<file path="config.mk">
export PLATFORM = asap7
export DESIGN_NAME = vector_wb_arbiter
export DESIGN_NICKNAME = d
export VERILOG_FILES = /design/src/rtl/vector_wb_arbiter.sv
export SDC_FILE = /design/constraint.sdc
export NUM_CORES = 1
export LEC_CHECK = 0
export ABC_AREA = 1
export BUFFER_PORTS_ARGS = -buffer_cell BUFx2_ASAP7_75t_R
export CAP_MARGIN = 20
export CORE_AREA = 2.5 2.5 27 27.2
export CORNER = WC
export DETAILED_ROUTE_END_ITERATION = 10
export DIE_AREA = 0 0 29.5 29.7
export PLACE_DENSITY = 0.72
export SLEW_MARGIN = 20
export SYNTH_ARGS = -nofsm -noshare
export SYNTH_HDL_FRONTEND = slang
export SYNTH_SLANG_ARGS = --single-unit
</file>
<file path="constraint.sdc">
# times in ps, capacitances in fF
create_clock -name clk -period 1500 [get_ports clk]
set_input_delay 150 -clock clk [delete_from_list [all_inputs] [get_ports clk]]
set_output_delay 150 -clock clk [all_outputs]
set_load 2 [all_outputs]
</file>
<file path="src/rtl/vector_wb_arbiter.sv">
// Round-robin arbiter for the vector register file write port, with a one-entry result register.
// Grant to wb_valid takes 1 cycle. While wb_valid=1 and wb_ready=0, gnt stays zero and wb_* hold.
module vector_wb_arbiter #(
   parameter int NUM_UNITS = 5,
   parameter int DATA_W    = 128
) (
   input  logic                        clk,
   input  logic                        reset,
   input  logic [NUM_UNITS-1:0]        req,
   input  logic [NUM_UNITS*5-1:0]      req_dest,
   input  logic [NUM_UNITS*7-1:0]      req_ref,
   input  logic [NUM_UNITS*DATA_W-1:0] req_data,
   output logic [NUM_UNITS-1:0]        gnt,
   output logic                        wb_valid,
   input  logic                        wb_ready,
   output logic [4:0]                  wb_dest,
   output logic [6:0]                  wb_ref,
   output logic [4:0]                  wb_unit,
   output logic [DATA_W-1:0]           wb_data,
   output logic [7:0]                  stall_max
);

   localparam int PW = (NUM_UNITS > 1) ? $clog2(NUM_UNITS) : 1;
   localparam logic [PW:0]   NUM_U = (PW+1)'(NUM_UNITS);
   localparam logic [PW-1:0] LAST  = PW'(NUM_UNITS - 1);

   typedef struct packed {
      logic [4:0]        dest;
      logic [6:0]        rs_ref;
      logic [4:0]        unit;
      logic [DATA_W-1:0] data;
   } wb_t;

   logic [4:0]        dest_arr [NUM_UNITS];
   logic [6:0]        ref_arr  [NUM_UNITS];
   logic [DATA_W-1:0] data_arr [NUM_UNITS];
   logic [7:0]        wait_cnt [NUM_UNITS];

   logic [PW-1:0] ptr, ptr_next, winner, idx;
   logic [PW:0]   sum;
   logic          found, accept, valid_q;
   logic [7:0]    max_wait;
   wb_t           wb_q, wb_d;

   for (genvar g = 0; g < NUM_UNITS; g++) begin : g_unpack
      assign dest_arr[g] = req_dest[5*g +: 5];
      assign ref_arr[g]  = req_ref[7*g +: 7];
      assign data_arr[g] = req_data[DATA_W*g +: DATA_W];
   end

   assign accept = !valid_q || wb_ready;

   // First requester at or after ptr, wrapping modulo NUM_UNITS.
   always_comb begin
      winner = '0;
      found  = 1'b0;
      sum    = '0;
      idx    = '0;
      for (int k = 0; k < NUM_UNITS; k++) begin
         sum = {1'b0, ptr} + (PW+1)'(k);
         if (sum >= NUM_U) sum = sum - NUM_U;
         idx = sum[PW-1:0];
         if (!found && req[idx]) begin
            found  = 1'b1;
            winner = idx;
         end
      end
   end

   always_comb begin
      gnt = '0;
      if (!reset && accept && found) gnt[winner] = 1'b1;
   end

   always_comb begin
      ptr_next    = (winner == LAST) ? '0 : winner + PW'(1);
      wb_d.dest   = dest_arr[winner];
      wb_d.rs_ref = ref_arr[winner];
      wb_d.unit   = 5'b00001 << winner;
      wb_d.data   = data_arr[winner];
   end

   always_ff @(posedge clk or posedge reset) begin
      if (reset) begin
         ptr     <= '0;
         valid_q <= 1'b0;
         wb_q    <= '0;
      end else if (accept) begin
         if (found) begin
            ptr     <= ptr_next;
            valid_q <= 1'b1;
            wb_q    <= wb_d;
         end else begin
            valid_q <= 1'b0;
         end
      end
   end

   // stall_max tracks the registered counters, so it lags a unit's wait by one cycle.
   always_comb begin
      max_wait = stall_max;
      for (int i = 0; i < NUM_UNITS; i++) begin
         if (wait_cnt[i] > max_wait) max_wait = wait_cnt[i];
      end
   end

   always_ff @(posedge clk or posedge reset) begin
      if (reset) begin
         for (int i = 0; i < NUM_UNITS; i++) wait_cnt[i] <= '0;
         stall_max <= '0;
      end else begin
         for (int i = 0; i < NUM_UNITS; i++) begin
            if (req[i] && !gnt[i]) begin
               if (wait_cnt[i] != 8'hFF) wait_cnt[i] <= wait_cnt[i] + 8'd1;
            end else begin
               wait_cnt[i] <= '0;
            end
         end
         stall_max <= max_wait;
      end
   end

   assign wb_valid = valid_q;
   assign wb_dest  = wb_q.dest;
   assign wb_ref   = wb_q.rs_ref;
   assign wb_unit  = wb_q.unit;
   assign wb_data  = wb_q.data;

endmodule

</file>
# After elaboration in Yosys (flattened, before gate mapping)
# Cells that the tools add are included.
# W data, S select, Z words.
# totals
ff_bits,197
input_bits,708
out_inout_bits,159
word_cells,137
# classes
add_sub_neg,15
order_cmp,18
eq_ne,11
shift,1
muxes,54
bitwise_logic,1
n_reduce_logical,25
# op_table
operator,count
$bmux W128 S3,1
$mux W128,2
$mux W8,15
$add A8 B1 Y8 const B,5
$gt A8 B8 Y1,5
$ne A8 B8 Y1 const B,5
$mux W3,11
$lt A3 B4 Y1 const B,6
$bmux W7 S3,1
$ge A4 B3 Y1 const B,4
$bmux W1 S3,5
$bmux W5 S3,1
$mux W5,3
$sub A3 B3 Y3 const B,5
$mux W7,2
$logic_and A1 B1 Y1,12
$mux W1,12
$logic_not A1 Y1,11
$ne A2 B1 Y1 const B,5
$add A3 B2 Y4 const B,2
$shl A1 B3 Y5 const A,1
$add A3 B1 Y4 const B,1
$add A3 B3 Y4 const B,1
$ge A4 B4 Y1 const B,1
8 further kinds,8

# Longest topological paths before layout
# Gate-level depths: netlist (run 1).
# depth
depth_word,25
mapped_depth,41

# Worst setup path before layout (run 1)
# Ideal clock, no wire load.
# synth_timing
path_kind,input to output
startpoint,in reset
endpoint,out gnt[0]
arrival_time_ps,1400.6
path_slack_ps,-50.6
stages,4
path_buffers,1
cell_sequence,INVx1 AND3x1 AND4x1 BUFx2
# synth_via
elab_chain_cells,4
# synth_lines
item,line,source
from (decl),8,"input logic reset,"
$logic_not A1 Y1 (no line),--,
$logic_and A1 B1 Y1 (2 in a row),72,if (!reset && accept && found) gnt[winner] = 1'b1;
$mux W5,72,
to (decl),13,"output logic [NUM_UNITS-1:0] gnt,"
# No other way between the ends.

# Worst setup path in the final report (run 1)
# layout_timing
startpoint,reg wait_cnt[35] in the netlist's numbering
endpoint,reg stall_max[1]
# layout_via
elab_chain_cells,10
# layout_lines
item,line,source
from (decl),37,logic [7:0] wait_cnt [NUM_UNITS];
"from (signal, indexed assignment)",116,wait_cnt[i] <= '0;
$gt A8 B8 Y1,103,if (wait_cnt[i] > max_wait) max_wait = wait_cnt[i];
$mux W8 (*),103,
$gt A8 B8 Y1,103,
$mux W8 (*),103,
$gt A8 B8 Y1,103,
$mux W8 (*),103,
$gt A8 B8 Y1,103,
$mux W8 (*),103,
$gt A8 B8 Y1,103,
$mux W8 (*),103,
net max_wait[1],42,logic [7:0] max_wait;
to (signal assigned),119,stall_max <= max_wait;
to (decl),20,output logic [7:0] stall_max
# Mark *: on every way through the listed nets, which the timed path passes. The rest lies on a longest branch.
# A chain may end at the register's enable or synchronous reset.

==> results of run 1 <==
[cell type report]
cell class / count / area (um^2)
timing repair buffer: 941 / 70.47
clock buffer: 24 / 6.415
inverter: 290 / 13.15
tap: 180 / 5.249
sequential: 196 / 74.30
tie: 196 / 8.573
multi-input combinational: 1427 / 158.5
fill: 3182 / 256.9
clock inverter: 8 / 0.9623
[metal layers]
layer,vias up,track usage [%],share of wire [%]
M6,6,0.5223,0.39
M5,28,12.06,13
M4,745,15.00,23
M7,-,0,0
M1,9141,-,-
M2,13620,31.06,28
M3,3068,24.75,37
[cells in the final DEF (no fill, tap or decap), drive strengths merged, types with 2 or more instances in the layout]
master	instances
XOR2	18
AOI221	2
NAND3	51
BUF	965
NOR3	2
OR3	12
OA211	8
OA21	275
AO221	238
OAI22	4
OAI21	83
AND2	42
TIEHI	196
NAND2	131
AO22	43
AND5	3
AND3	72
DFFASRHQN	196
AO32	4
INV	297
AOI21	109
AOI211	3
AO21	101
NOR2	217
XNOR2	5
[flip-flops by register name (all words and copies together), names as in the netlist]
register,cells
ptr,2
wait_cnt,40
wb_valid,1
wb_unit,5
stall_max,8
wb_dest,5
wb_data,128
wb_ref,7
[critical path: cells and delay by family, from the launching register on]
family	cells	cell delay (ps)
compound gates	12	367
flops	1	117
buf+inv	7	315
simple gates	18	610
[cell usage after synthesis (all sizes together) (2+ instances only)]
cell type and instances:
AO221 238, XNOR2 5, OAI21 83, AOI221 2, AO22 43, BUF 158
XOR2 18, AND5 3, AND2 42, AOI211 3, NOR3 2, NAND3 51
NOR2 217, OAI22 4, NAND2 131, AO32 4, INV 290, OA21 275
AO21 101, AOI21 109, AND3 72, OR3 12, OA211 8, DFFASRHQN 196
[how the worst min path moves through the flow]
stage | startpoint | to | slack [ps]
finish | reset | wb_data[83]$_DFFE_PP0P_ | 45
global route | reset | wait_cnt[33]$_DFFE_PP0P_ | 38
CTS | reset | wait_cnt[33]$_DFFE_PP0P_ | 43
detailed placement | wait_cnt[7]$_DFFE_PP0P_ | stall_max[7]$_DFF_PP0_ | 99
global placement | wait_cnt[7]$_DFFE_PP0P_ | stall_max[7]$_DFF_PP0_ | 98
floorplan | wait_cnt[7]$_DFFE_PP0P_ | stall_max[7]$_DFF_PP0_ | 87
[what timing repair did]
item | CTS | global route
resized for setup | 1 | 5
setup buffers | 9 | 23
pin swaps | 3 | 4
setup endpoints to repair | 7 | 7
[stage by stage]
stage	TNS, ps	area, um^2
2_1_floorplan	0	266.6
3_3_place_gp	0	326.1
3_5_place_dp	-164.8	326.4
4_1_cts	0	334.8
5_1_grt	-2.094	337.6
6_report	0	337.6
[kinds of logic (layout without fill, tap and decap cells)]
group                     count (synthesis)  in the layout
AOI/OAI and AO/OA                       871            871
xor gates and xnor gates                 23             23
buffers and inverters                   448           1263
DFF                                     196            196
other                                     1            196
and+or+nand+nor                         533            533
==> summary.md, run 1 <==
| Metric | Value |
|---|---|
| Status | completed |
| Post-synthesis compound-gate area fraction | between 30% and 40% |
| Xor-xnor portion of the synthesized cell area | approximately 1.4% |
| Synth warnings | 1 |
| Worst Setup SP | wait_cnt[35]$_DFFE_PP0P_ |
| Post-synthesis sequential area ratio | between 20 and 30% |
| Clock Latency Late Sink | 127 ps |
| # rows | 90 |
| R2R cell count | 37 |
| Synth async-reset ratio | between 90% and 100% |
| Adder-cell area share of the yosys netlist | 0% |
| Total CTS buffers | 17 |
| Max-cap violations | 0 |
| Worst hold path class | input port to async pin |
| R2R Setup Slk | about 40 ps |
| Main combinational cell family by area after synthesis | compound AO/OA/AOI/OAI gates |
| Largest net degree at the start of global routing | 91 |
| Worst setup margin | 40.43 ps |
| Post-synthesis cell count | roughly 2100 |
| Layout cell share with drive strength beyond 1 | between 40% and 50% |
| Crit-path slowest cell | DFFASRHQNx1 |
| H-tree Lvls | 4 |
| Worst r2r src | wait_cnt[35]$_DFFE_PP0P_ |
| DRT M2 WL | 3.451 mm |
| CP Class | flop to flop |
| Nets | between 3000 and 4000 |
| Placed Instances | 3196 |
| Via density | about 8.2 |
| Clk slew on worst S/H paths | around 22 ps |
| Worst setup path end | stall_max[1]$_DFF_PP0_ |
| Mapped cell area | around 260 um^2 |
| Number of remaining DRC errors | 0 |
| Initial cell density of the core | a little over two fifths |
| Worst EP arrival | about 1500 ps |
| Ys flop type | DFFASRHQNx1 |
| CP Max Fanout | 9 |
| Crit path time final | ~1500 ps |
| Critical Path Most Common Cell | NOR2x1 |
| DR vias | 26610 |
| Fmax | roughly 0.69 GHz |
| M3 WL | 4.578 mm |
| Detail Route Antenna Nets | 0 |
| TritonCTS Sinks | ~200 |
| Worst Skew | about 17 ps |
| Final WL | between 10 and 15 mm |
| I/O pin cnt | a little under 900 |
| Non-filler cells, final | between 3000 and 4000 |
| Setup WS pre-CTS | -27.55 ps |
| Max incr delay on CP | roughly 120 ps |
| Area delta synth->final | 30.79% |
| Final Hold Fails | 0 |
| # port buffers | about 870 |
| M4 Routed Length | between 2 and 3 mm |
| Drt pass-1 iters | 5 |
| Yosys top cell area share | 28.79% |
| # hold bufs at CTS | 0 |
| FF-to-FF End | stall_max[1]$_DFF_PP0_ |
| Congestion Overflow GR | 0 |
| CP required | about 1600 ps |
| Slew Viols, Final | 0 |
| CTS tree | done |
| Initial DRC Count | ~950 |
| CP Launch Type | flop |
| Number of global-route vias before repair | around 23000 |
| Tightest Pin Transition | roughly 270 ps |
| Max Buffers Root-to-Sink | 2 |
| First-pass GRT wire length | ~17 mm |
| Final RePlAce weighted congestion | between 0.6 and 0.7 |
| Detail Placement HPWL | 10.90 mm |
| Total GRT Usage | 16.40% |
| Final Cycle Share | a little under 100% |
| Die area | around 880 um^2 |
| Core area | about 600 um^2 |
| CP Capture Type | flop |
| ANT cells | 0 |
| Min Hold Slack | between 40 and 50 ps |
| Clock Tree Root | BUFx8 |
| Die Y | between 20 and 30 um |
| Setup violations, final | 0 |
| Simple-gate share of the synthesized area | 20.13% |
| WL/cell | between 3 and 4 um |
| Worst slew margin | 15.56% |
| Register bit count reported by yosys | 196 |
| Largest area contributor in the netlist | DFFASRHQNx1 |
| Count of cell types in the netlist | 39 |
| Final design utilization | ~57% |
| Avg Inst Size Synth | 0.1246 um^2 |
| Die Wd | slightly below 30 um |
| Area contributors post-synth | DFFASRHQNx1 29%, AO221x1 13%, OA21x2 11%, NOR2x1 7.2%, AOI21x1 4.9% |
Power of run 1 is left out: the tool's default activity adds up to more than one toggle a clock period on the data nets, which glitch-free logic cannot reach.
==> run 2, diff against run 1 <==
ABC_AREA = unset   (was 1)
BUFFER_PORTS_ARGS = unset   (was -buffer_cell BUFx2_ASAP7_75t_R)
CORE_AREA = 2.5 2.5 27.1 27.3   (was 2.5 2.5 27 27.2)
DIE_AREA = 0 0 29.6 29.8   (was 0 0 29.5 29.7)
DONT_BUFFER_PORTS = 1   (was unset)
PLACE_DENSITY = 0.65   (was 0.72)
SKIP_LAST_GASP = 1   (was unset)
==> run 2 against run 1 <==
  * Fmax is 1.3% lower
  * Cell count is 12% lower
  * Non-clock buffer count is 824 lower
  * Routed wire length is 7.4% lower
  * Clock skew is 6.9 ps lower
  * Register-to-register slack worse by 19 ps
  * Clock-buffer cell count is 6 lower
  * Critical path depth is 12 lower
  * Critical endpoint is now stall_max[6]$_DFF_PP0_
==> summary.md, run 2 <==
| Metric | Value |
|---|---|
| Largest area contributor in the netlist | DFFASRHQNx1 |
| Setup violations, final | 0 (unchanged) |
| Synth warnings | 1 (unchanged) |
| Number of remaining DRC errors | 0 (unchanged) |
| RSZ-0062 raised after global routing | no |
| Area contributors post-synth | DFFASRHQNx1 25%, OA211x2 12%, AOI21x1 10%, NAND2x1 10%, AO21x1 5.8% |
| Max-cap violations | 0 (unchanged) |
| Via density | 8.940 (+9.6%) |
| Detail Placement HPWL | 9.930 mm (-8.9%) |
| Crit path time final | 1479 ps (+19.07 ps) |
| Max reg flops | 128 (unchanged) |
| Synth async-reset ratio | 100.0% (unchanged) |
| FF-to-FF End | stall_max[6]$_DFF_PP0_ |
| Final WL | 11.61 mm (-7.4%) |
| Final Hold Fails | 0 (unchanged) |
| Most numerous cell in the Yosys netlist | INVx1 |
| # port buffers | 0 (-100%) |
| Top cells by count, synth | 359 x INVx1, 336 x NAND2x1, 309 x OA211x2 |
| Tightest Pin Transition | 249.0 ps (-21.21 ps) |
| DRT M2 WL | 3.284 mm (-4.8%) |
| CP Launch Type | flop |
| Die Wd | 29.60 um (+0.34%) |
| Congestion Overflow GR | 0 (unchanged) |
| # hold bufs at CTS | 0 (unchanged) |
| H-tree Lvls | 4 (unchanged) |
| Clock Latency Late Sink | 123 ps (-4 ps) |
| Post-synthesis cell count | 2575 (+24%) |
| Worst Skew | 10.45 ps (-6.858 ps) |
| Die Y | 29.80 um (+0.34%) |
| M4 Routed Length | 2.249 mm (-21%) |
| Worst EP arrival | 1566 ps (+18 ps) |
| Yosys top cell area share | 25.20% (-3.6 points) |
| Clk slew on worst S/H paths | 23 ps (about the same) |
| Final Cycle Share | 98.58% (+1.3 points) |
| ANT cells | 0 (unchanged) |
| Placed Instances | 2824 (-12%) |
| Worst r2r src | wait_cnt[34]$_DFFE_PP0P_ |
| # rows | 91 (+1.1%) |
| Clock Tree Root | BUFx8 |
| Min Hold Slack | 18.15 ps (-27.22 ps) |
| Largest net degree at the start of global routing | 79 (-13%) |
| Max Buffers Root-to-Sink | 2 (unchanged) |
| M3 WL | 4.443 mm (-2.9%) |
| Final design utilization | 51.49% (-5.3 points) |
| Fmax | 0.6763 GHz (-1.3%) |
| Layout cell share with drive strength beyond 1 | 30.06% (-14 points) |
| CP Capture Type | flop |
| Initial cell density of the core | 48.94% (+5.5 points) |
| Worst hold path class | input port to async pin |
| Avg Inst Size Synth | 0.1145 um^2 (-8.1%) |
| CP Class | flop to flop |
| Core area | 602.4 um^2 (+1.3%) |
| Count of cell types in the netlist | 48 (+23%) |
| Mapped cell area | 294.8 um^2 (+14%) |
| CP Max Fanout | 8 (-1) |
| Die area | 882.1 um^2 (+0.68%) |
| Nets | 3380 (-11%) |
| Non-filler cells, final | 2867 (-12%) |
| Most frequent cells in the layout | 357 x INVx1, 335 x NAND2x1, 309 x OA211x2, 264 x AOI21x1 |
| Drt pass-1 iters | 4 (-1) |
| First-pass GRT wire length | 15.66 mm (-6.3%) |
| TritonCTS Sinks | 196 (unchanged) |
| WL/cell | 4.048 um (+5.4%) |
| CTS tree | done |
| Worst Setup SP | wait_cnt[34]$_DFFE_PP0P_ |
| Register bit count reported by yosys | 196 (unchanged) |
| Worst slew margin | 22.19% (+6.6 points) |
| Post-synthesis sequential area ratio | 25.20% (-3.6 points) |
| Status | completed |
| CP required | 1587 ps (about the same) |
| Commonest non-fill, non-tap cell in the layout | INVx1 |
| Total GRT Usage | 15.08% (-1.3 points) |
| DR vias | 25630 (-3.7%) |
| Final RePlAce weighted congestion | 0.6529 (-1.6%) |
| I/O pin cnt | 867 (unchanged) |
| Total CTS buffers | 17 (unchanged) |
| Detail Route Antenna Nets | 0 (unchanged) |
| R2R Setup Slk | 21 ps (-19 ps) |
| R2R cell count | 25 (-32%) |
| Area delta synth->final | 5.198% |
| Number of global-route vias before repair | 22550 (-3.2%) |
| Ys flop type | DFFASRHQNx1 |
| Final setup TNS | 0 ps (unchanged) |
| Slew Viols, Final | 0 (unchanged) |
| Initial DRC Count | 748 (-21%) |
run 2: cell type report:
| class | instances | area, um^2 |
|---|---|---|
| clock buffer | 18 | 5.511 |
| clock inverter | 14 | 2.989 |
| fill | 3294 | 292.2 |
| inverter | 359 | 15.76 |
| multi-input combinational | 1785 | 187.2 |
| sequential | 196 | 74.30 |
| tap | 182 | 5.307 |
| tie | 196 | 8.573 |
| timing repair buffer | 117 | 10.54 |
run 2: layer usage:
layer,global-route usage [%],vias up,share of wire (%)
M5,12.16,36,14
M3,23.90,2629,38
M4,12.67,757,19
M6,0.1521,30,0.14
M1,-,8803,-
M7,0,-,0.0086
M2,27.51,13380,28
run 2: what timing repair did:
item	4_1_cts	5_1_grt
setup endpoints to repair	6	7
endpoints found under the hold margin	0	0
resized for setup	4	11
pin swaps	0	12
setup buffers	2	9
run 2: logic make-up (layout without fill, tap and decap cells):
| kind of cell | Yosys count | after routing | synth area share, % |
|---|---|---|---|
| compound gates | 984 | 984 | 38.24 |
| simple gates | 765 | 765 | 23.22 |
| buf+inv | 593 | 508 | 11.40 |
| flops | 196 | 196 | 25.20 |
| xor+xnor | 32 | 32 | 1.741 |
| fa+ha+maj | 4 | 4 | 0.1780 |
| other cells | 1 | 196 | 0.01484 |
run 2: metrics by stage:
stage               setup slack (ps)  cell area, um^2
finish                         21.36            310.1
global route                  0.2828            310.1
CTS                            3.360            309.2
detailed placement            -9.252            300.3
global placement               17.35            299.7
floorplan                      56.69            303.4
run 2: worst max path at each step:
| stage | cells past startpoint | endpoint | slack (ps) |
|---|---|---|---|
| finish | 25 | stall_max[6]$_DFF_PP0_ | 21 |
| global placement | 25 | stall_max[0]$_DFF_PP0_ | 17 |
| global route | 27 | stall_max[1]$_DFF_PP0_ | 0.3 |
| CTS | 25 | stall_max[0]$_DFF_PP0_ | 3 |
| detailed placement | 26 | stall_max[0]$_DFF_PP0_ | -9 |
| floorplan | 27 | stall_max[0]$_DFF_PP0_ | 57 |
run 2: worst max-delay path, stage by stage (launching register included):
cell         delay, ps
DFFASRHQNx1        113
XOR2x2              55
OR4x1               78
OR3x1               60
AND3x1              33
AO222x2             60
OR3x1               59
OA31x2              41
OA222x2             64
BUFx2               43
OR2x2               44
AO32x1              53
OR4x2               75
BUFx3               39
OR2x2               48
OA21x2              48
OA221x2             56
OR4x1               66
AO21x2              53
BUFx3               36
AO222x2             68
AO221x1             54
AO211x2             42
OR4x2               89
AND2x2              43
AOI22x1             21
Power of run 2 is left out for the same reason.
